This run uses the ASAP7 PDK with modified .lib files. The gates' delay, capacitance and power values were changed, so the results differ from those of the original ASAP7. The other PDK files (.lef, .gds, wire RC) are unchanged.

--- src/rtl/uart_tx_frame.sv ---
// uart_tx_frame: 8N1 UART transmitter, one byte per vld_tx/rdy_tx handshake.
// Optional macro UART_TX_PARITY_EN inserts an even-parity bit between data and stop.
module uart_tx_frame #(
   parameter int CLKS_PER_BIT = 8
) (
   input  logic       clk,
   input  logic       rst,
   input  logic [7:0] din,
   input  logic       vld_tx,
   output logic       rdy_tx,
   output logic       txd,
   output logic       busy,
   output logic       tx_done
);

   localparam int            TW          = $clog2(CLKS_PER_BIT);
   localparam logic [TW-1:0] LP_BIT_LAST = TW'(CLKS_PER_BIT - 1);

`ifdef UART_TX_PARITY_EN
   typedef enum logic [2:0] {S_IDLE, S_START, S_DATA, S_PARITY, S_STOP} state_t;
`else
   typedef enum logic [1:0] {S_IDLE, S_START, S_DATA, S_STOP} state_t;
`endif

   state_t        r_state, w_state_nxt;
   logic [TW-1:0] r_timer, w_timer_nxt;
   logic [2:0]    r_idx,   w_idx_nxt;
   logic [7:0]    r_shreg, w_shreg_nxt;
   logic          r_txd,   w_txd_nxt;
   logic          r_rdy,   w_rdy_nxt;
   logic          r_busy,  w_busy_nxt;
   logic          r_done,  w_done_nxt;
   logic          w_bit_end;
`ifdef UART_TX_PARITY_EN
   logic          r_par,   w_par_nxt;
`endif

   assign w_bit_end = (r_timer == LP_BIT_LAST);

   // NOTE: every flop, shift register included, takes the async reset so an
   // aborted frame leaves no stale state and txd snaps straight back to idle-high.
   always_ff @(posedge clk or posedge rst) begin
      if (rst) begin
         r_state <= S_IDLE;
         r_timer <= '0;
         r_idx   <= '0;
         r_shreg <= '0;
         r_txd   <= 1'b1;
         r_rdy   <= 1'b1;
         r_busy  <= 1'b0;
         r_done  <= 1'b0;
`ifdef UART_TX_PARITY_EN
         r_par   <= 1'b0;
`endif
      end else begin
         // NOTE: non-blocking so every flop samples the pre-edge values.
         r_state <= w_state_nxt;
         r_timer <= w_timer_nxt;
         r_idx   <= w_idx_nxt;
         r_shreg <= w_shreg_nxt;
         r_txd   <= w_txd_nxt;
         r_rdy   <= w_rdy_nxt;
         r_busy  <= w_busy_nxt;
         r_done  <= w_done_nxt;
`ifdef UART_TX_PARITY_EN
         r_par   <= w_par_nxt;
`endif
      end
   end

   always_comb begin
      // NOTE: hold-value defaults first keep this block free of latches.
      w_state_nxt = r_state;
      w_timer_nxt = r_timer;
      w_idx_nxt   = r_idx;
      w_shreg_nxt = r_shreg;
      w_txd_nxt   = r_txd;
      w_rdy_nxt   = r_rdy;
      w_busy_nxt  = r_busy;
      w_done_nxt  = 1'b0;
`ifdef UART_TX_PARITY_EN
      w_par_nxt   = r_par;
`endif

      if (r_state != S_IDLE) begin
         w_timer_nxt = w_bit_end ? '0 : r_timer + TW'(1);
      end

      // Each branch sets the line level for the *next* bit, so txd stays a pure flop.
      case (r_state)
         S_IDLE: begin
            if (vld_tx) begin
               w_state_nxt = S_START;
               w_shreg_nxt = din;
               w_timer_nxt = '0;
               w_idx_nxt   = '0;
               w_txd_nxt   = 1'b0;
               w_rdy_nxt   = 1'b0;
               w_busy_nxt  = 1'b1;
`ifdef UART_TX_PARITY_EN
               w_par_nxt   = ^din;
`endif
            end
         end
         S_START: begin
            if (w_bit_end) begin
               w_state_nxt = S_DATA;
               w_txd_nxt   = r_shreg[0];
            end
         end
         S_DATA: begin
            if (w_bit_end) begin
               if (r_idx == 3'd7) begin
`ifdef UART_TX_PARITY_EN
                  w_state_nxt = S_PARITY;
                  w_txd_nxt   = r_par;
`else
                  w_state_nxt = S_STOP;
                  w_txd_nxt   = 1'b1;
`endif
               end else begin
                  w_idx_nxt   = r_idx + 3'd1;
                  w_shreg_nxt = {1'b0, r_shreg[7:1]};
                  w_txd_nxt   = r_shreg[1];
               end
            end
         end
`ifdef UART_TX_PARITY_EN
         S_PARITY: begin
            if (w_bit_end) begin
               w_state_nxt = S_STOP;
               w_txd_nxt   = 1'b1;
            end
         end
`endif
         S_STOP: begin
            if (w_bit_end) begin
               w_state_nxt = S_IDLE;
               w_rdy_nxt   = 1'b1;
               w_busy_nxt  = 1'b0;
               w_done_nxt  = 1'b1;
            end
         end
         default: begin
            w_state_nxt = S_IDLE;
            w_txd_nxt   = 1'b1;
            w_rdy_nxt   = 1'b1;
            w_busy_nxt  = 1'b0;
         end
      endcase
   end

   assign rdy_tx  = r_rdy;
   assign txd     = r_txd;
   assign busy    = r_busy;
   assign tx_done = r_done;

endmodule

--- config.mk ---
export PLATFORM = asap7
export DESIGN_NAME = uart_tx_frame
export DESIGN_NICKNAME = d
export VERILOG_FILES = /design/src/rtl/uart_tx_frame.sv
export SDC_FILE = /design/constraint.sdc
export NUM_CORES = 1
export LEC_CHECK = 0
export BUFFER_PORTS_ARGS = -buffer_cell BUFx4_ASAP7_75t_R
export CORE_MARGIN = 1.2
export CORE_UTILIZATION = 54
export CORNER = TC
export CTS_BUF_LIST = BUFx8_ASAP7_75t_R
export DETAILED_ROUTE_END_ITERATION = 7
export HOLD_SLACK_MARGIN = 8.0
export PLACE_DENSITY_LB_ADDON = 0.12
export SYNTH_ARGS = -nofsm -noshare
export SYNTH_HDL_FRONTEND = slang
export SYNTH_SLANG_ARGS = --single-unit
export TC_NLDM_LIB_FILES = /design/modified/asap7sc7p5t_AO_RVT_TT_nldm_211120.lib /design/modified/asap7sc7p5t_INVBUF_RVT_TT_nldm_220122.lib /design/modified/asap7sc7p5t_OA_RVT_TT_nldm_211120.lib /design/modified/asap7sc7p5t_SIMPLE_RVT_TT_nldm_211120.lib /design/modified/asap7sc7p5t_SEQ_RVT_TT_nldm_220123.lib
--- constraint.sdc ---
# times in ps, capacitances in fF
create_clock -name clk -period 380 [get_ports clk]
set_input_delay 76 -clock clk [delete_from_list [all_inputs] [get_ports clk]]
set_output_delay 76 -clock clk [all_outputs]
set_load 10 [all_outputs]
--- asap7_excerpts/config.mk ---
# From asap7/config.mk (excerpt)
# The design's config.mk overrides what is set with ?=.
export DONT_USE_CELLS          = *x1p*_ASAP7* *xp*_ASAP7*
export DONT_USE_CELLS          += SDF* ICG*
export IO_PLACER_H             ?= M4
export IO_PLACER_V             ?= M5
export MIN_ROUTING_LAYER       ?= M2
export MIN_CLK_ROUTING_LAYER   ?= M4
export MAX_ROUTING_LAYER       ?= M7
--- asap7_excerpts/tech.lef ---
# From asap7/lef/asap7_tech_1x_201209.lef (excerpt)
LAYER M1
  TYPE ROUTING ;
  DIRECTION VERTICAL ;
  PITCH 0.036 ;
  WIDTH 0.018 ;
END M1
LAYER M2
  TYPE ROUTING ;
  DIRECTION HORIZONTAL ;
  WIDTH 0.018 ;
  PITCH 0.045 0.036 ;
END M2
LAYER M3
  TYPE ROUTING ;
  DIRECTION VERTICAL ;
  PITCH 0.036 ;
  WIDTH 0.018 ;
END M3
LAYER M4
  TYPE ROUTING ;
  DIRECTION HORIZONTAL ;
  PITCH 0.048 ;
  WIDTH 0.024 ;
END M4
LAYER M5
  TYPE ROUTING ;
  DIRECTION VERTICAL ;
  PITCH 0.048 ;
  WIDTH 0.024 ;
END M5
LAYER M6
  TYPE ROUTING ;
  DIRECTION HORIZONTAL ;
  PITCH 0.064 ;
  WIDTH 0.032 ;
END M6
LAYER M7
  TYPE ROUTING ;
  DIRECTION VERTICAL ;
  PITCH 0.064 ;
  WIDTH 0.032 ;
  TYPE ROUTING ;
  DIRECTION VERTICAL ;
END M7
# From asap7/lef/asap7sc7p5t_28_R_1x_220121a.lef (excerpt)
SITE asap7sc7p5t
  CLASS CORE ;
  SIZE 0.054 BY 0.270 ;
END asap7sc7p5t
--- asap7_excerpts/setRC.tcl ---
# From asap7/setRC.tcl (excerpt)
# kohm/um and fF/um, for estimates until the routed wires are extracted.
set_layer_rc -layer M2 -resistance 4.62311E-02 -capacitance 1.84542E-01
set_layer_rc -layer M3 -resistance 3.63251E-02 -capacitance 1.53955E-01
set_layer_rc -layer M4 -resistance 2.03083E-02 -capacitance 1.89434E-01
set_layer_rc -layer M5 -resistance 1.93005E-02 -capacitance 1.71593E-01
set_layer_rc -layer M6 -resistance 1.18619E-02 -capacitance 1.76146E-01
set_layer_rc -layer M7 -resistance 1.25311E-02 -capacitance 1.47030E-01
set_wire_rc -signal -resistance 3.23151E-02 -capacitance 1.73323E-01
set_wire_rc -clock -resistance 5.13971E-02 -capacitance 1.44549E-01
--- asap7_excerpts/modified/cells.lib ---
/* Modified .lib (not the original ASAP7 values) */
/* An excerpt, not the whole library; the values are the modified ones that the flow read. Cells:
   for some kinds of gate, the type with the most instances after synthesis of the first run. Some
   cells of the worst setup path after layout of the first run are included. Delay tables are given
   for some arcs of that path, cut to the rows and columns near its slews and loads. Of an arc's
   conditions, only those that set its delay on the path are kept. The other tables are samples, cut
   to their first index points. All files have the units and conditions of the first. Everything
   else is left out. */
/* /design/modified/asap7sc7p5t_AO_RVT_TT_nldm_211120.lib (modified) */
library (asap7sc7p5t_AO_RVT_TT_nldm_211120) {
  delay_model : table_lookup;
  capacitive_load_unit (1,ff);
  leakage_power_unit : "1pW";
  time_unit : "1ps";
  voltage_unit : "1V";
  input_threshold_pct_fall : 50;
  input_threshold_pct_rise : 50;
  nom_voltage : 0.7;
  output_threshold_pct_fall : 50;
  output_threshold_pct_rise : 50;
  slew_lower_threshold_pct_fall : 10;
  slew_lower_threshold_pct_rise : 10;
  slew_upper_threshold_pct_fall : 90;
  slew_upper_threshold_pct_rise : 90;
  lu_table_template (delay_template_7x7_x1) {
    variable_1 : input_net_transition;
    variable_2 : total_output_net_capacitance;
  }
  power_lut_template (power_template_7x7_x1) {
    variable_1 : input_transition_time;
    variable_2 : total_output_net_capacitance;
  }
  cell (AOI21x1_ASAP7_75t_R) {
    area : 0.11664;
    leakage_power () {
      value : 217.1;
    }
    pin (Y) {
      direction : output;
      function : "(!A1 * !B) + (!A2 * !B)";
      max_capacitance : 23.04;
      internal_power () {
        related_pin : "B";
        when : "(!A1 * !A2)";
        rise_power (power_template_7x7_x1) {
          index_1 ("5, 10");
          index_2 ("0.36, 0.72");
          values ( \
            "0.26634, 0.270484", \
            "0.260308, 0.265462" \
          );
        }
      }
    }
    pin (A1) {
      direction : input;
      capacitance : 0.956767;
    }
    pin (A2) {
      direction : input;
      capacitance : 0.828429;
    }
    pin (B) {
      direction : input;
      capacitance : 0.975558;
    }
  }
  cell (AOI221x1_ASAP7_75t_R) {
    area : 0.20412;
    pin (Y) {
      direction : output;
      function : "(!A1 * !B1 * !C) + (!A1 * !B2 * !C) + (!A2 * !B1 * !C) + (!A2 * !B2 * !C)";
      max_capacitance : 46.08;
      timing () {
        related_pin : "A2";
        timing_sense : negative_unate;
        timing_type : combinational;
        when : "(A1 * !B1 * !B2 * !C)";
        cell_fall (delay_template_7x7_x1) {
          index_1 ("40, 80");
          index_2 ("2.88, 5.76, 11.52");
          values ( \
            "42.9942, 62.4284, 100.902", \
            "52.9758, 73.8321, 111.854" \
          );
        }
      }
    }
    pin (A1) {
      direction : input;
      capacitance : 0.758758;
    }
    pin (A2) {
      direction : input;
      capacitance : 0.718497;
    }
    pin (B1) {
      direction : input;
      capacitance : 0.758486;
    }
    pin (B2) {
      direction : input;
      capacitance : 0.72335;
    }
    pin (C) {
      direction : input;
      capacitance : 0.747558;
    }
  }
}
/* /design/modified/asap7sc7p5t_INVBUF_RVT_TT_nldm_220122.lib (modified) */
library (asap7sc7p5t_INVBUF_RVT_TT_nldm_211120) {
  lu_table_template (delay_template_7x7_x1) {
    variable_1 : input_net_transition;
    variable_2 : total_output_net_capacitance;
  }
  cell (BUFx2_ASAP7_75t_R) {
    area : 0.0729;
    leakage_power () {
      value : 233.288;
    }
    pin (Y) {
      direction : output;
      function : "A";
      max_capacitance : 92.16;
      timing () {
        related_pin : "A";
        timing_sense : positive_unate;
        timing_type : combinational;
        cell_rise (delay_template_7x7_x1) {
          index_1 ("5, 10, 20");
          index_2 ("1.44, 2.88, 5.76");
          values ( \
            "29.6506, 35.4558, 45.9168", \
            "32.7631, 38.4463, 49.099", \
            "38.4193, 44.141, 54.5557" \
          );
        }
      }
    }
    pin (A) {
      direction : input;
      capacitance : 0.486194;
    }
  }
  cell (INVx1_ASAP7_75t_R) {
    area : 0.04374;
    leakage_power () {
      value : 56.2747;
    }
    pin (Y) {
      direction : output;
      function : "!A";
      max_capacitance : 46.08;
      timing () {
        related_pin : "A";
        timing_sense : negative_unate;
        timing_type : combinational;
        cell_rise (delay_template_7x7_x1) {
          index_1 ("5, 10, 20");
          index_2 ("0.72, 1.44, 2.88");
          values ( \
            "9.32465, 13.2857, 21.0269", \
            "11.7441, 15.6815, 23.3724", \
            "15.6508, 20.6126, 28.5722" \
          );
        }
      }
    }
    pin (A) {
      direction : input;
      capacitance : 0.700519;
    }
  }
}
/* /design/modified/asap7sc7p5t_OA_RVT_TT_nldm_211120.lib (modified) */
library (asap7sc7p5t_OA_RVT_TT_nldm_211120) {
  lu_table_template (delay_template_7x7_x1) {
    variable_1 : input_net_transition;
    variable_2 : total_output_net_capacitance;
  }
  cell (OA211x2_ASAP7_75t_R) {
    area : 0.11664;
    leakage_power () {
      value : 337.49;
    }
    pin (Y) {
      direction : output;
      function : "(A1 * B * C) + (A2 * B * C)";
      max_capacitance : 92.16;
      timing () {
        related_pin : "B";
        timing_sense : positive_unate;
        timing_type : combinational;
        when : "(A1 * A2 * C)";
        cell_fall (delay_template_7x7_x1) {
          index_1 ("40, 80, 160, 320");
          index_2 ("1.44, 2.88, 5.76");
          values ( \
            "60.137, 65.1392, 73.3096", \
            "77.6886, 82.8295, 90.9657", \
            "104.425, 110.258, 119.162", \
            "142.977, 149.662, 159.544" \
          );
        }
      }
    }
    pin (A1) {
      direction : input;
      capacitance : 0.517378;
    }
    pin (A2) {
      direction : input;
      capacitance : 0.547922;
    }
    pin (B) {
      direction : input;
      capacitance : 0.417441;
    }
    pin (C) {
      direction : input;
      capacitance : 0.428721;
    }
  }
}
/* /design/modified/asap7sc7p5t_SIMPLE_RVT_TT_nldm_211120.lib (modified) */
library (asap7sc7p5t_SIMPLE_RVT_TT_nldm_211120) {
  lu_table_template (delay_template_7x7_x1) {
    variable_1 : input_net_transition;
    variable_2 : total_output_net_capacitance;
  }
  power_lut_template (power_template_7x7_x1) {
    variable_1 : input_transition_time;
    variable_2 : total_output_net_capacitance;
  }
  cell (AND2x2_ASAP7_75t_R) {
    area : 0.08748;
    leakage_power () {
      value : 224.679;
    }
    pin (Y) {
      direction : output;
      function : "(A * B)";
      max_capacitance : 92.16;
      timing () {
        related_pin : "A";
        timing_sense : positive_unate;
        timing_type : combinational;
        cell_rise (delay_template_7x7_x1) {
          index_1 ("5, 10");
          index_2 ("1.44, 2.88");
          values ( \
            "38.0659, 45.0852", \
            "40.4387, 47.4369" \
          );
        }
      }
    }
    pin (A) {
      direction : input;
      capacitance : 0.391494;
    }
    pin (B) {
      direction : input;
      capacitance : 0.426321;
    }
  }
  cell (NAND2x1_ASAP7_75t_R) {
    area : 0.08748;
    leakage_power () {
      value : 99.4467;
    }
    pin (Y) {
      direction : output;
      function : "(!A) + (!B)";
      max_capacitance : 46.08;
      timing () {
        related_pin : "B";
        timing_sense : negative_unate;
        timing_type : combinational;
        cell_rise (delay_template_7x7_x1) {
          index_1 ("80, 160, 320");
          index_2 ("0.72, 1.44, 2.88");
          values ( \
            "38.8858, 49.4214, 65.5045", \
            "53.9289, 68.0892, 90.1961", \
            "76.5098, 94.9398, 125.62" \
          );
        }
      }
    }
    pin (A) {
      direction : input;
      capacitance : 0.980281;
    }
    pin (B) {
      direction : input;
      capacitance : 0.980428;
    }
  }
  cell (NOR3x1_ASAP7_75t_R) {
    area : 0.16038;
    leakage_power () {
      value : 146.15;
    }
    pin (Y) {
      direction : output;
      function : "(!A * !B * !C)";
      max_capacitance : 46.08;
      timing () {
        related_pin : "A";
        timing_sense : negative_unate;
        timing_type : combinational;
        cell_rise (delay_template_7x7_x1) {
          index_1 ("5, 10, 20");
          index_2 ("0.72, 1.44");
          values ( \
            "15.6693, 20.7784", \
            "17.9723, 23.223", \
            "22.0708, 28.1092" \
          );
        }
      }
    }
    pin (A) {
      direction : input;
      capacitance : 1.10531;
    }
    pin (B) {
      direction : input;
      capacitance : 1.0737;
    }
    pin (C) {
      direction : input;
      capacitance : 1.03757;
    }
  }
  cell (OR3x1_ASAP7_75t_R) {
    area : 0.08748;
    leakage_power () {
      value : 112.617;
    }
    pin (Y) {
      direction : output;
      function : "(A) + (B) + (C)";
      max_capacitance : 46.08;
      timing () {
        related_pin : "A";
        timing_sense : positive_unate;
        timing_type : combinational;
        cell_rise (delay_template_7x7_x1) {
          index_1 ("5, 10, 20");
          index_2 ("0.72, 1.44");
          values ( \
            "18.6266, 22.911", \
            "20.9726, 25.2489", \
            "24.9976, 29.2842" \
          );
        }
      }
      internal_power () {
        related_pin : "C";
        rise_power (power_template_7x7_x1) {
          index_1 ("5, 10, 20");
          index_2 ("0.72, 1.44, 2.88");
          values ( \
            "0.0975644, 0.101646, 0.105168", \
            "0.0939672, 0.0979733, 0.102134", \
            "0.090223, 0.0933555, 0.0967789" \
          );
        }
      }
    }
    pin (A) {
      direction : input;
      capacitance : 0.68615;
    }
    pin (B) {
      direction : input;
      capacitance : 0.641552;
    }
    pin (C) {
      direction : input;
      capacitance : 0.641884;
    }
  }
  cell (TIEHIx1_ASAP7_75t_R) {
    area : 0.04374;
    leakage_power () {
      value : 1.61337;
    }
    pin (H) {
      direction : output;
      function : "1";
    }
  }
  cell (XNOR2x2_ASAP7_75t_R) {
    area : 0.16038;
    leakage_power () {
      value : 529.843;
    }
    pin (Y) {
      direction : output;
      function : "(A * B) + (!A * !B)";
      max_capacitance : 92.16;
      timing () {
        related_pin : "A";
        timing_sense : positive_unate;
        timing_type : combinational;
        when : "B";
        cell_rise (delay_template_7x7_x1) {
          index_1 ("5, 10");
          index_2 ("1.44, 2.88, 5.76");
          values ( \
            "33.5162, 39.1725, 48.8862", \
            "35.2833, 40.9389, 50.6546" \
          );
        }
      }
    }
    pin (A) {
      direction : input;
      capacitance : 0.836483;
    }
    pin (B) {
      direction : input;
      capacitance : 0.808699;
    }
  }
}
/* /design/modified/asap7sc7p5t_SEQ_RVT_TT_nldm_220123.lib (modified) */
library (asap7sc7p5t_SEQ_RVT_TT_nldm_220123) {
  lu_table_template (delay_template_7x7) {
    variable_1 : input_net_transition;
    variable_2 : total_output_net_capacitance;
  }
  power_lut_template (passive_power_template_7x1) {
    variable_1 : input_transition_time;
  }
  cell (DFFASRHQNx1_ASAP7_75t_R) {
    area : 0.37908;
    leakage_power () {
      value : 326.067;
    }
    pin (QN) {
      direction : output;
      function : "IQN";
      max_capacitance : 46.08;
      timing () {
        related_pin : "CLK";
        timing_sense : non_unate;
        timing_type : rising_edge;
        cell_fall (delay_template_7x7) {
          index_1 ("20, 40");
          index_2 ("2.88, 5.76, 11.52");
          values ( \
            "146.059, 173.19, 216.865", \
            "157.507, 184.647, 228.353" \
          );
        }
      }
    }
    pin (CLK) {
      direction : input;
      capacitance : 0.379577;
      internal_power () {
        when : "(!D * !RESETN * !SETN * !QN)";
        rise_power (passive_power_template_7x1) {
          index_1 ("5, 10, 20");
          values ( \
            "0.18958, 0.187517, 0.184052" \
          );
        }
      }
    }
    pin (D) {
      direction : input;
      capacitance : 0.460577;
    }
    pin (RESETN) {
      direction : input;
      capacitance : 0.606628;
    }
    pin (SETN) {
      direction : input;
      capacitance : 0.885149;
    }
    ff (IQN,IQNN) {
      clear : "!SETN";
      clocked_on : "CLK";
      next_state : "!D";
      preset : "!RESETN";
    }
  }
}
The following results are with the modified .lib, not the original.
### Yosys cells after proc, flatten, opt, wreduce, memory -nomap -nowiden

Index checks and enable logic that the tools add are counted.

* $add $sub $neg: 2
* $mul: 0
* div/mod/pow operators: 0
* $lt $le $gt $ge: 0
* eq/ne operators: 11
* shift-type cells: 0
* mux-type cells: 30
* bitwise gates (word level): 0
* reduce and logical (&&, ||, !) cells: 9

Operators with widths (count)
* $mux 8: 3
* $mux 3: 7
* $pmux 8 s2: 1
* $ne 2x2->1 const B: 6
* $mux 2: 5
* $mux 1: 9
* $pmux 2 s4: 1
* $reduce_and 4->1: 2
* $add 3x1->3 const B: 2
* $eq 3x3->1 const B: 2
* $pmux 3 s2: 1
* $reduce_bool 2->1: 3
* $reduce_and 5->1: 1
* $eq 2x2->1 const B: 2
* $pmux 1 s2: 2
* $pmux 1 s3: 1
* $reduce_and 3->1: 1
* $reduce_bool 3->1: 1
* $eq 2x1->1 const B: 1
* $logic_not 2->1: 1

* register bits: 20
* latch bits: 0
* RAM bits: 0
* ROM bits: 0
* input port bits: 11
* word-level logic and storage cells: 60
* memories: 0

### Logic depth before layout (Yosys ltp)

Gate-level depths: netlist of the first run.

* depth after elaboration: 5
* gate-level depth with buffers: 7
* gate-level depth less buffers: 4

### Least setup slack after synthesis of the first run

No wires, ideal clock.

* path kind: reg2reg
* start: register r_state[0]
* end: register r_shreg[1]
* arrival: 383.6 ps
* slack: -60.6 ps
* stages on the path, launching flop included: 7
* period minus slack after synthesis: 440.6 ps
* cells stage by stage: DFFASRHQNx1 -> BUFx2 -> INVx1 -> BUFx2 -> AOI221x1 -> OA211x2 -> AOI21x1

* word-level cells in the longest chain between the ends: 3
* elaborated cells on any way between the ends: 8
* classes of those cells: eq/ne: 4; mux: 1; reduce/logical: 3

RTL lines
* from (decl): RTL line 25 `state_t r_state, w_state_nxt;`
* from (signal assigned): RTL line 57 `r_state <= w_state_nxt;`
* $eq 2x2->1 or $logic_not 2->1 (tied branches): RTL line 90 `case (r_state)`
* $ne 2x2->1 (no source line) or $reduce_bool 2->1 (tied branches)
* $reduce_and 4->1 (no source line)
* to (signal assigned): RTL line 60 `r_shreg <= w_shreg_nxt;`
* to (decl): RTL line 28 `logic [7:0] r_shreg, w_shreg_nxt;`

Several ways; a longest one is shown, not always the timed one.
A chain may end at the register's enable or synchronous reset.

### Final worst setup path of the first run

* start: register r_state[1]
* end: register r_shreg[5]

Same word-level chain as after synthesis.

### Cells and area after synthesis of the first run, for the excerpt's cell types

Cells by type
* DFFASRHQNx1: count 20, area 7.582 um^2
* INVx1: count 17, area 0.744 um^2
* OR3x1: count 13, area 1.137 um^2
* AOI21x1: count 11, area 1.283 um^2
* OA211x2: count 7, area 0.816 um^2
* NAND2x1: count 5, area 0.437 um^2
* AND2x2: count 4, area 0.350 um^2
* BUFx2: count 4, area 0.292 um^2
* NOR3x1: count 2, area 0.321 um^2
* AOI221x1: count 1, area 0.204 um^2
* XNOR2x2: count 1, area 0.160 um^2
* TIEHIx1: count 1, area 0.044 um^2
* other types (14): count 28, area 3.033 um^2
* all cells: count 114, area 16.402 um^2

### Worst setup path after layout of the first run, arc by arc

Extracted parasitics: loads include the wires, and delays are computed at the effective capacitance, not at the whole load.

* path kind: reg2reg
* clock arrival at the launching flip-flop: 78.3 ps

Arc by arc
* DFFASRHQNx1: arc CLK -> QN, transitions rise -> fall, wire delay to the input 0.0 ps, input transition 23.0 ps, load capacitance 5.02 fF, arc delay 167.8 ps
* NAND2x1: arc B -> Y, transitions fall -> rise, wire delay to the input 0.3 ps, input transition 109.3 ps, load capacitance 2.10 fF, arc delay 64.5 ps
* AOI221x1: arc A2 -> Y, transitions rise -> fall, wire delay to the input 0.2 ps, input transition 72.6 ps, load capacitance 4.09 fF, arc delay 59.5 ps
* OA211x2: arc B -> Y, transitions fall -> fall, wire delay to the input 0.6 ps, input transition 82.6 ps, load capacitance 1.22 fF, arc delay 77.7 ps
* AOI21x1: arc B -> Y, transitions fall -> rise, wire delay to the input 0.2 ps, input transition 20.1 ps, load capacitance 0.71 fF, arc delay 17.4 ps

* arrival: 466.5 ps
* data required time: 426.5 ps
* slack: -40.0 ps

The following results are with the modified .lib, not the original.
==> results by group, run 1 <==
Layout
  • Register area: between 7 and 8 µm²
  • Final cell count without fillers: 211
  • Design Area, Final: around 23 µm²
  • Fill cell count: 150
  • Footprint of the multi-input gates: ~7.4 µm²
  • Share of layout cells above drive strength 1: about 42%
  • Inserted Diodes: 0
  • Area growth syn-to-layout: 38.67%
  • Nets: between 150 and 200

Worst setup path
  • Maximum fanout along the worst path: 7
  • Crit end category: register
  • Reg2reg setup slack: -40 ps
  • Critical path destination: r_shreg[5]$_DFFE_PP0P_
  • Setup CP Type: reg2reg
  • R2R Path End: r_shreg[5]$_DFFE_PP0P_
  • Critical Path Start: r_state[1]$_DFFE_PP0P_
  • Type of origin of the critical path: register
  • Worst endpoint required time: around 430 ps
  • WP data arrival: around 470 ps
  • RR Startpoint: r_state[1]$_DFFE_PP0P_
  • Worst reg2reg path depth: 4

Yosys
  • Post-synth cell types: 26
  • Compound-cell area share of the yosys netlist: 23.47%
  • Simple-gate share of the synthesized area: 18.04%
  • Synth top area cells: DFFASRHQNx1, AOI21x1, OR3x1, OA211x2, INVx1
  • Top-count cell post-synth: DFFASRHQNx1
  • Largest area contributor in the netlist: DFFASRHQNx1
  • Yosys top cell area share: a little under half
  • Synthesized area per cell: approximately 0.14 µm²
  • Mapped Cells: approximately 110
  • XOR/XNOR Fraction of Synth Area: around 2.0%
  • Yosys warns: 1
  • Top cell types by occurrence after synthesis: DFFASRHQNx1, INVx1, OR3x1
  • Post-Syn Area: roughly 16 µm²
  • Post-synthesis adder-cell area fraction: 0%
  • Synth Flop Type: DFFASRHQNx1
  • Seq/Total Area, Yosys: a little under half
  • #FFs+latches synth: 20
  • Synth async-reset ratio: between 90% and 100%
  • Largest family of logic cells by synthesized area: compound AO/OA/AOI/OAI gates

Floorplanning
  • Die X: between 7 and 8 µm
  • Core area: around 28 µm²
  • Die area: 62.58 µm²
  • Initial Utilization: between 50% and 60%
  • Vert. Die Dim: between 7 and 8 µm
  • Ports: 15
  • Core Rows: 19

Flow run
  • Maxcap violations: 0

Pwr
  • Lkg Pwr: 0.02822 µW
  • Worst VDD drop: between 8000 and 9000 µV
  • PD cells: 16100 nW/µm²

Clocking
  • H-tree Lvls: 1
  • Cts bufs inserted: 3
  • Post-CTS Hold Fix Bufs: 0
  • CTS Buffer Depth: 2
  • Clk sink count: 20
  • Root buffer cell: BUFx8
  • Clock transition at path regs: about 23 ps
  • TritonCTS clock tree: built
  • Clock Latency Late Sink: 79 ps

Placement
  • PortBufs: 14
  • Final RePlAce weighted congestion: around 0.5
  • Placed insts: between 200 and 250
  • Placed cell areas: around 21 µm²
  • Post-DP HPWL: roughly 230 µm

Run status
  • Status: finished, violations left
  • Violated checks: setup timing

Drt
  • Final ANT Viol Nets: 0
  • WL final: around 310 µm
  • First-pass detailed-route iteration total: 2
  • DR vias: approximately 1200
  • Initial DRC count: 29
  • DR WL/cell: between 1 and 1.5 µm
  • Routed vias/inst: approximately 6
  • Drt drc: 0

Timing
  • Final setup vio count: 20
  • Slew @ Worst Pin: 205.3 ps
  • Final Skew: about 2.4 ps
  • Slew Limit Fails: 0
  • Slew margin rel.: about 36%
  • Setup ws final: -39.99 ps
  • Fin. Hold Viols: 0
  • RSZ-0062 raised after global routing: yes
  • Period utilisation layout: 110.5%
  • Minimum clock period: 420.0 ps
  • Fmax: 2381 MHz

GRT
  • Vias in the first global route: roughly 1100
  • Largest net degree at the start of global routing: 21
  • Grt M3 use: about 13%
  • Total grt overflow: 0
  • GR peak layer: M2
  • Global-route wire length before repair: between 500 and 600 µm
  • GR Util M4: about 1.8%
  • Gr usage total: under 10%
  • GR Util M2: around 15%

Min path
  • Worst min path class: in2async
-- how the worst min path moves through the flow --
| stage | startpoint | to | cells after the start |
|---|---|---|---|
| final | rst | r_timer[1]$_DFF_PP0_ | 2 |
| after floorplan | rst | busy$_DFFE_PP0P_ | 1 |
| after global placement | r_shreg[2]$_DFFE_PP0P_ | r_shreg[2]$_DFFE_PP0P_ | 1 |
| after global routing | din[7] | r_shreg[7]$_DFFE_PP0P_ | 2 |
| after detailed placement | r_shreg[1]$_DFFE_PP0P_ | r_shreg[1]$_DFFE_PP0P_ | 1 |
| after CTS | rst | tx_done$_DFF_PP0_ | 2 |
-- final cells by class --
cell class	count	share of cell area (%)
inverters	17	3.269
clock buffers	3	2.308
repair buffers	46	19.68
multi-input cells	67	32.69
tie cells	20	3.846
well taps	38	4.872
flip-flops and latches	20	33.33
-- registers in the layout, indices dropped and copies added (netlist names) --
signal and cells:
r_shreg 8, rdy_tx 1, r_idx 3, r_state 2, tx_done 1, txd 1
busy 1, r_timer 3
-- logic make-up after synthesis --
family / after synthesis
AOI/OAI and AO/OA: 34
other: 1
DFF: 20
xor gates and xnor gates: 2
buffers and inverters: 26
and+or+nand+nor: 31
-- what timing repair did --
item                                    CTS  global route
endpoints found under the setup margin   21            21
resized for setup                         5             3
pin swaps                                10             2
hold endpoints to repair                  0             0
setup buffers                             5             2
-- cell usage in the layout (no fill, tap or decap), types with 2 or more instances in the layout --
cell | Yosys | layout
BUFx6f | 3 | 4
AO21x1 | 4 | 3
OAI21x1 | 4 | 4
NOR3x1 | 2 | 2
BUFx3 | 2 | 28
AOI21x1 | 11 | 11
OR3x1 | 13 | 13
BUFx4 | 0 | 13
DFFASRHQNx1 | 20 | 20
OA21x2 | 5 | 5
OA211x2 | 7 | 7
NAND2x1 | 5 | 3
BUFx8 | 0 | 3
AND2x4 | 0 | 2
AND2x2 | 4 | 2
NAND2x2 | 0 | 2
INVx1 | 17 | 17
AO21x2 | 1 | 2
TIEHIx1 | 1 | 20
-- metal layers --
metal | wire [µm] | share of wire [%]
M2 | 116 | 37
M4 | 23 | 7.4
M7 | 0 | 0
M5 | 12 | 3.9
M3 | 158 | 51
M6 | 0 | 0
-- power breakdown --
| group | switching [µW] | internal [µW] |
|---|---|---|
| Sequential | 24.6 | 74.7 |
| Clock | 16.1 | 28.8 |
| Combinational | 105 | 117 |
-- worst max-delay path, cell delays in order, from the launching register on --
cell,delay (ps)
DFFASRHQNx1,168
NAND2x1,65
AOI221x1,59
OA211x2,78
AOI21x1,17
-- metrics by stage --
step	utilization (%)	hold WS, ps	worst slack (ps)	TNS [ps]	power, µW
6_report	81.29	25.65	-39.99	-523.2	366.1
4_1_cts	80.20	26.89	-36.16	-458.5	359.3
5_1_grt	81.29	28.57	-56.62	-800.4	380.1
2_1_floorplan	-	64.56	-54.37	-338.9	248.8
3_5_place_dp	75.87	109.5	-64.72	-735.4	300.2
3_3_place_gp	75.87	107.8	-58.72	-652.0	296.1
No activity file was read; power rests on OpenSTA's default activity.
==> inputs of run 2 (changes only) <==
--- a/config.mk
+++ b/config.mk
@@ -7,6 +7,8 @@
 export LEC_CHECK = 0
 export BUFFER_PORTS_ARGS = -buffer_cell BUFx4_ASAP7_75t_R
+export CELL_PAD_IN_SITES_DETAIL_PLACEMENT = 1
+export CELL_PAD_IN_SITES_GLOBAL_PLACEMENT = 2
 export CORE_MARGIN = 1.2
-export CORE_UTILIZATION = 54
+export CORE_UTILIZATION = 43
 export CORNER = TC
 export CTS_BUF_LIST = BUFx8_ASAP7_75t_R
==> constraint.sdc (replaced) <==
# times in ps, capacitances in fF
create_clock -name clk -period 530 [get_ports clk]
set_input_delay 26.5 -clock clk [delete_from_list [all_inputs] [get_ports clk]]
set_output_delay 26.5 -clock clk [all_outputs]
set_load 10 [all_outputs]
The following results are with the modified .lib, not the original.
==> run 2 against run 1 <==
Effect of this change:
- the flow now finishes without violations
- core utilization decreased by 24 points
- worst setup slack improved by 100 ps
- cell area decreased by 8.2%
- global-route usage decreased by 1.2 points
- critical path depth increased by 1
- die area increased by 18%
- clock power decreased by 12%
- sequential power decreased by 22%
- clock skew decreased by 0.27 ps
- first-iteration DRC count decreased by 31%
- hold slack got worse by 3.7 ps
- sequential share of layout area increased by 3.0 points
- highest routed layer unchanged
==> results by group, run 2 (synthesis results as in run 1) <==
GRT
  • Total grt overflow: 0 (unchanged)
  • Largest net degree at the start of global routing: 21 (unchanged)
  • Gr usage total: 5.343% (-1.2 points)
  • Global-route wire length before repair: 513 µm (-0.19%)
  • Vias in the first global route: 1142 (-0.61%)

Clocking
  • H-tree Lvls: 1 (unchanged)
  • CTS Buffer Depth: 2 (unchanged)
  • Clock Latency Late Sink: 79 ps (about the same)
  • Clock transition at path regs: 23 ps (about the same)
  • Postcts setup bufs: 0 (-5)
  • Post-CTS resize count: 0 (-5)
  • TritonCTS clock tree: built
  • Clk sink count: 20 (unchanged)
  • Post-CTS Hold Fix Bufs: 12 (+12)
  • Root buffer cell: BUFx8
  • Cts bufs inserted: 3 (unchanged)

Min path
  • Worst min path class: in2reg
  • HP Start: vld_tx
  • Hold EP: r_timer[2]$_DFF_PP0_
  • Hold path depth: 4

Layout
  • Nets: 169 (-9.1%)
  • Biggest regs: r_shreg: 8 flops, r_idx: 3 flops, r_timer: 3 flops
  • Largest register by flop count: r_shreg
  • Most frequent cells in the layout: DFFASRHQNx1, TIEHIx1, INVx1, BUFx4, OR3x1
  • Inserted Diodes: 0 (unchanged)
  • Final cell count without fillers: 201 (-4.7%)
  • Share of layout cells above drive strength 1: 33.76% (-8.4 points)
  • Area growth syn-to-layout: 27.29%
  • Max FFs per register: 8 (unchanged)

Timing
  • Slew @ Worst Pin: 198.5 ps (-6.798 ps)
  • Slew margin rel.: 37.97% (+2.1 points)
  • Minimum clock period: 466.9 ps (+46.87 ps)
  • Period utilisation layout: 88.09% (-22 points)
  • Final Skew: 2.172 ps (-0.2663 ps)
  • Fin. Hold Viols: 0 (unchanged)
  • RSZ-0062 raised after global routing: no
  • Setup ws final: 63.14 ps (+103.1 ps)
  • Final setup vio count: 0 (-100%)
  • Fmax: 2142 MHz (-10%)
  • Setup TNS: 0 ps (+523.2 ps)
  • Slew Limit Fails: 0 (unchanged)

Run status
  • Status: completed

Floorplanning
  • Die X: 8.576 µm (+8.4%)
  • Die area: 73.55 µm² (+18%)
  • Vert. Die Dim: 8.576 µm (+8.4%)
  • Core Rows: 22 (+3)
  • Initial Utilization: 45.25% (-13 points)
  • Core area: 36.25 µm² (+30%)
  • Ports: 15 (unchanged)

Drt
  • DR WL/cell: 1.483 µm (+0.59%)
  • DR top layer: M5
  • DR vias: 1176 (-5.2%)
  • Final ANT Viol Nets: 0 (unchanged)
  • Routed vias/inst: 5.851 (-0.44%)
  • M4 wire length: 15 µm (-35%)
  • WL final: 298 µm (-4.2%)
  • Routed M3 length: 148 µm (-6.3%)
  • DRT M2 WL: 122 µm (+5.2%)
  • First-pass detailed-route iteration total: 2 (unchanged)
  • Initial DRC count: 20 (-31%)
  • Drt drc: 0 (unchanged)

Placement
  • Setup slack after placement: 75.00 ps (+139.7 ps)
  • Final RePlAce weighted congestion: 0.4769 (-2.9%)
  • Post-DP HPWL: 228.6 µm (+1.5%)
  • PortBufs: 14 (unchanged)
  • Placed insts: 185 (-8.0%)

Worst setup path
  • R2R Path End: r_shreg[7]$_DFFE_PP0P_
  • Worst reg2reg path depth: 5 (+1)
  • Worst endpoint required time: 604 ps (+177 ps)
  • Reg2reg setup slack: 63 ps (+103 ps)
  • Type of origin of the critical path: register
  • Slowest cell on crit path: DFFASRHQNx1
  • WP data arrival: 541 ps (+74 ps)
  • Maximum fanout along the worst path: 8 (+1)
  • Worst stage delay on the critical path: 167 ps (about the same)
  • CP Cell Sequence: OR4x1, AO21x2, AO21x1, AO32x1, BUFx2
  • Crit end category: register
  • RR Startpoint: r_timer[1]$_DFF_PP0_
  • Setup CP Type: reg2reg

Pwr
  • Worst VDD drop: 2560 µV (-71%)
  • PD cells: 10790 nW/µm² (-33%)
  • Total power: 225.3 µW (-38%)
  • Lkg Pwr: 0.02177 µW (-23%)

Flow run
  • Maxcap violations: 0 (unchanged)
[run 2: cell count changes in the layout (fill, tap and decap cells not counted), moves of 2 or more]
cell and delta:
AND2x2 +2, NAND2x2 -2, NAND2x1 +2, AND2x4 -2
BUFx6f -4, BUFx2 +12, BUFx3 -25
[run 2: layout make-up]
class / instances / area (µm²)
Multi-Input combinational cell: 67 / 7.130
Tie cell: 20 / 0.8748
Inverter: 17 / 0.7436
Clock buffer: 4 / 0.6998
Sequential cell: 20 / 7.582
Fill cell: 273 / 15.37
Tap cell: 44 / 1.283
Timing Repair Buffer: 29 / 2.566
[run 2: worst max path at each step]
stage	start	to	slack [ps]	cells past startpoint
after global placement	r_state[1]$_DFFE_PP0P_	r_shreg[4]$_DFFE_PP0P_	83	4
after CTS	r_timer[1]$_DFF_PP0_	r_shreg[7]$_DFFE_PP0P_	64	5
after floorplan	r_state[0]$_DFFE_PP0P_	r_shreg[1]$_DFFE_PP0P_	89	6
after detailed placement	r_state[1]$_DFFE_PP0P_	r_shreg[2]$_DFFE_PP0P_	75	4
final	r_timer[1]$_DFF_PP0_	r_shreg[7]$_DFFE_PP0P_	63	5
after global routing	r_timer[1]$_DFF_PP0_	r_shreg[7]$_DFFE_PP0P_	48	5
[run 2: metrics by stage]
stage | utilization (%) | instance area [µm²] | hold WS (ps)
after floorplan | - | 17.23 | 15.06
after global placement | 53.26 | 19.30 | 67.68
after detailed placement | 53.26 | 19.30 | 67.68
after CTS | 57.60 | 20.88 | 22.28
after global routing | 57.60 | 20.88 | 22.04
final | 57.60 | 20.88 | 21.92
[run 2: per-layer routing]
metal / vias to the layer above / GRT usage [%]
M6: 0 / 0
M4: 14 / 1.362
M3: 50 / 11.16
M2: 666 / 11.28
M1: 446 / -
M5: 0 / 2.099
M7: - / 0
[run 2: report_power, final]
part | switching [µW] | internal, µW
logic | 59.0 | 49.5
clock network | 12.2 | 27.4
registers | 23.5 | 53.6
[run 2: critical path, delay by kind of cell (launching register included)]
kind                   cells  cell delay, ps
buffers and inverters      1              34
DFF                        1             167
AOI/OAI and AO/OA          3             163
and+or+nand+nor            1              96
==> inputs of run 3 (changes only) <==
- REMOVE_ABC_BUFFERS: default -> 1
The following results are with the modified .lib, not the original.
==> run 3 against run 2 <==
Effect of this change:
- cell count stayed put
- via count down 4.0%
- core utilization increased by 0.16 points
- critical endpoint unchanged
- critical path type unchanged
- combinational power about the same
- hold slack improved by 2.0 ps
- largest power group unchanged
==> results by group, run 3 (synthesis results as in run 1) <==
Layout
  • Largest register by flop count: r_shreg
  • Most frequent cells in the layout: DFFASRHQNx1, TIEHIx1, INVx1, BUFx4, OR3x1
  • Final cell count without fillers: 201 (unchanged)
  • Biggest regs: r_shreg: 8 flops, r_idx: 3 flops, r_timer: 3 flops
  • Nets: 169 (unchanged)
  • Max FFs per register: 8 (unchanged)
  • Inserted Diodes: 0 (unchanged)
  • Area growth syn-to-layout: 27.65%
  • Share of layout cells above drive strength 1: 33.76% (unchanged)

Worst setup path
  • Setup CP Type: reg2reg
  • Worst reg2reg path depth: 6 (+1)
  • Crit-path leading delay family: compound AO/OA/AOI/OAI gates
  • CP Cell Sequence: BUFx6f, NAND2x1, AO21x2, AO21x1, AO32x1, BUFx2
  • Worst stage delay on the critical path: 148 ps (-18 ps)
  • RR Startpoint: r_state[1]$_DFFE_PP0P_
  • Type of origin of the critical path: register
  • Worst endpoint required time: 582 ps (-22 ps)
  • Maximum fanout along the worst path: 14 (+6)
  • Slowest cell on crit path: DFFASRHQNx1
  • WP depth: 6 (+1)
  • WP data arrival: 534 ps (-7 ps)
  • Critical Path Start: r_state[1]$_DFFE_PP0P_
  • Crit end category: register
  • Buffers and inverters on the worst path: 2 (+1)
  • Reg2reg setup slack: 48 ps (-15 ps)

Floorplanning
  • Core area: 36.25 µm² (unchanged)
  • Vert. Die Dim: 8.576 µm (unchanged)
  • Die area: 73.55 µm² (unchanged)
  • Die X: 8.576 µm (unchanged)
  • Core Rows: 22 (unchanged)
  • Initial Utilization: 45.25% (unchanged)
  • Ports: 15 (unchanged)

Timing
  • Minimum clock period: 482.1 ps (+15.29 ps)
  • Final setup vio count: 0 (unchanged)
  • Slew @ Worst Pin: 202.0 ps (+3.518 ps)
  • Setup TNS: 0 ps (unchanged)
  • Slew Limit Fails: 0 (unchanged)
  • Period utilisation layout: 90.97% (+2.9 points)
  • Fin. Hold Viols: 0 (unchanged)
  • RSZ-0062 raised after global routing: no
  • Slew margin rel.: 36.87% (-1.1 points)
  • Fmax: 2074 MHz (-3.2%)
  • Final Skew: 2.003 ps (-0.1689 ps)

Pwr
  • Share of power burned in registers: 32.9% (-1.3 points)
  • Total power: 226.7 µW (+0.64%)
  • PD cells: 10830 nW/µm² (+0.36%)
  • Comb power frac: 49.5% (+1.3 points)
  • Lkg Pwr: 0.02194 µW (+0.81%)
  • Switch share: 41.95% (-0.11 points)
  • P_sw: 95.11 µW (+0.38%)
  • Worst VDD drop: 2579 µV (+0.76%)
  • Internal Power: 131.6 µW (+0.83%)
  • Clock network power share: 17.7% (about the same)

Flow run
  • Maxcap violations: 0 (unchanged)

Clocking
  • H-tree Lvls: 1 (unchanged)
  • TritonCTS clock tree: built
  • Clock transition at path regs: 24 ps (about the same)
  • Cts bufs inserted: 3 (unchanged)
  • CTS Buffer Depth: 2 (unchanged)
  • Clock Latency Late Sink: 79 ps (about the same)
  • Post-CTS resize count: 0 (unchanged)
  • Clk sink count: 20 (unchanged)
  • Root buffer cell: BUFx8

Drt
  • Initial DRC count: 50 (+150%)
  • Drt drc: 0 (unchanged)
  • First-pass detailed-route iteration total: 2 (unchanged)
  • WL final: 309 µm (+3.7%)
  • DR vias: 1129 (-4.0%)
  • Routed vias/inst: 5.617 (-4.0%)
  • Final ANT Viol Nets: 0 (unchanged)
  • DR WL/cell: 1.537 µm (+3.7%)

Placement
  • Post-DP HPWL: 231.2 µm (+1.1%)
  • PortBufs: 14 (unchanged)
  • Placed insts: 185 (unchanged)
  • Final RePlAce weighted congestion: 0.4800 (+0.65%)

Min path
  • Hold path depth: 4 (unchanged)
  • Worst min path class: in2reg
  • HP Start: vld_tx

GRT
  • Largest net degree at the start of global routing: 21 (unchanged)
  • Gr usage total: 5.574% (+0.23 points)
  • Total grt overflow: 0 (unchanged)
  • Global-route wire length before repair: 544 µm (+6.0%)
  • Vias in the first global route: 1199 (+5.0%)

Run status
  • Status: completed
-- run 3: cell count changes in the layout (fill, tap and decap cells not counted) --
| cell | previous run | this run |
|---|---|---|
| BUFx3 | 3 | 2 |
| BUFx6f | 0 | 1 |
-- run 3: tightest hold or removal path, stage by stage --
cell and delay [ps]:
BUFx2 22, BUFx4 46, OR3x1 27, NAND2x1 13
-- run 3: power groups by stage --
stage	Sequential, µW	Combinational, µW	Clock [µW]
global placement	75.0	108	0
floorplan	79.6	79.8	0
CTS	74.8	113	40.2
global route	76.4	119	41.7
finish	74.6	112	40.0
detailed placement	75.8	110	0
-- run 3: metrics by stage --
stage | util (%) | hold WS, ps | setup slack, ps | instance area, µm²
after floorplan | - | 15.06 | 15.11 | 16.33
after global placement | 53.42 | 68.05 | 74.22 | 19.36
after detailed placement | 53.42 | 68.39 | 65.28 | 19.36
after CTS | 57.76 | 23.32 | 50.86 | 20.94
after global routing | 57.76 | 23.83 | 30.65 | 20.94
final | 57.76 | 23.89 | 47.85 | 20.94
-- run 3: cell type report --
class / instances / area, µm²
sequential: 20 / 7.582
timing repair buffer: 29 / 2.624
fill: 279 / 15.31
clock buffer: 4 / 0.6998
tap: 44 / 1.283
inverter: 17 / 0.7436
tie: 20 / 0.8748
multi-input combinational: 67 / 7.130
-- run 3: worst paths after layout --
path,endpoint
max,r_shreg[7]$_DFFE_PP0P_
min,r_timer[2]$_DFF_PP0_
max reg2reg,r_shreg[7]$_DFFE_PP0P_
min reg2reg,r_shreg[3]$_DFFE_PP0P_
max in group asynchronous,rdy_tx$_DFFE_PP1P_
min in group asynchronous,r_shreg[1]$_DFFE_PP0P_
-- run 3: repair_timing --
| action | 4_1_cts | 5_1_grt |
|---|---|---|
| setup buffers | 0 | 0 |
| hold buffers | 12 | 0 |
| endpoints found under the hold margin | 27 | 0 |
-- run 3: per-layer routing --
metal | global-route usage (%) | wire (µm)
M2 | 11.59 | 115
M6 | 0 | 0
M4 | 1.198 | 15
M5 | 1.929 | 11
M3 | 12.16 | 166
M7 | 0 | 0
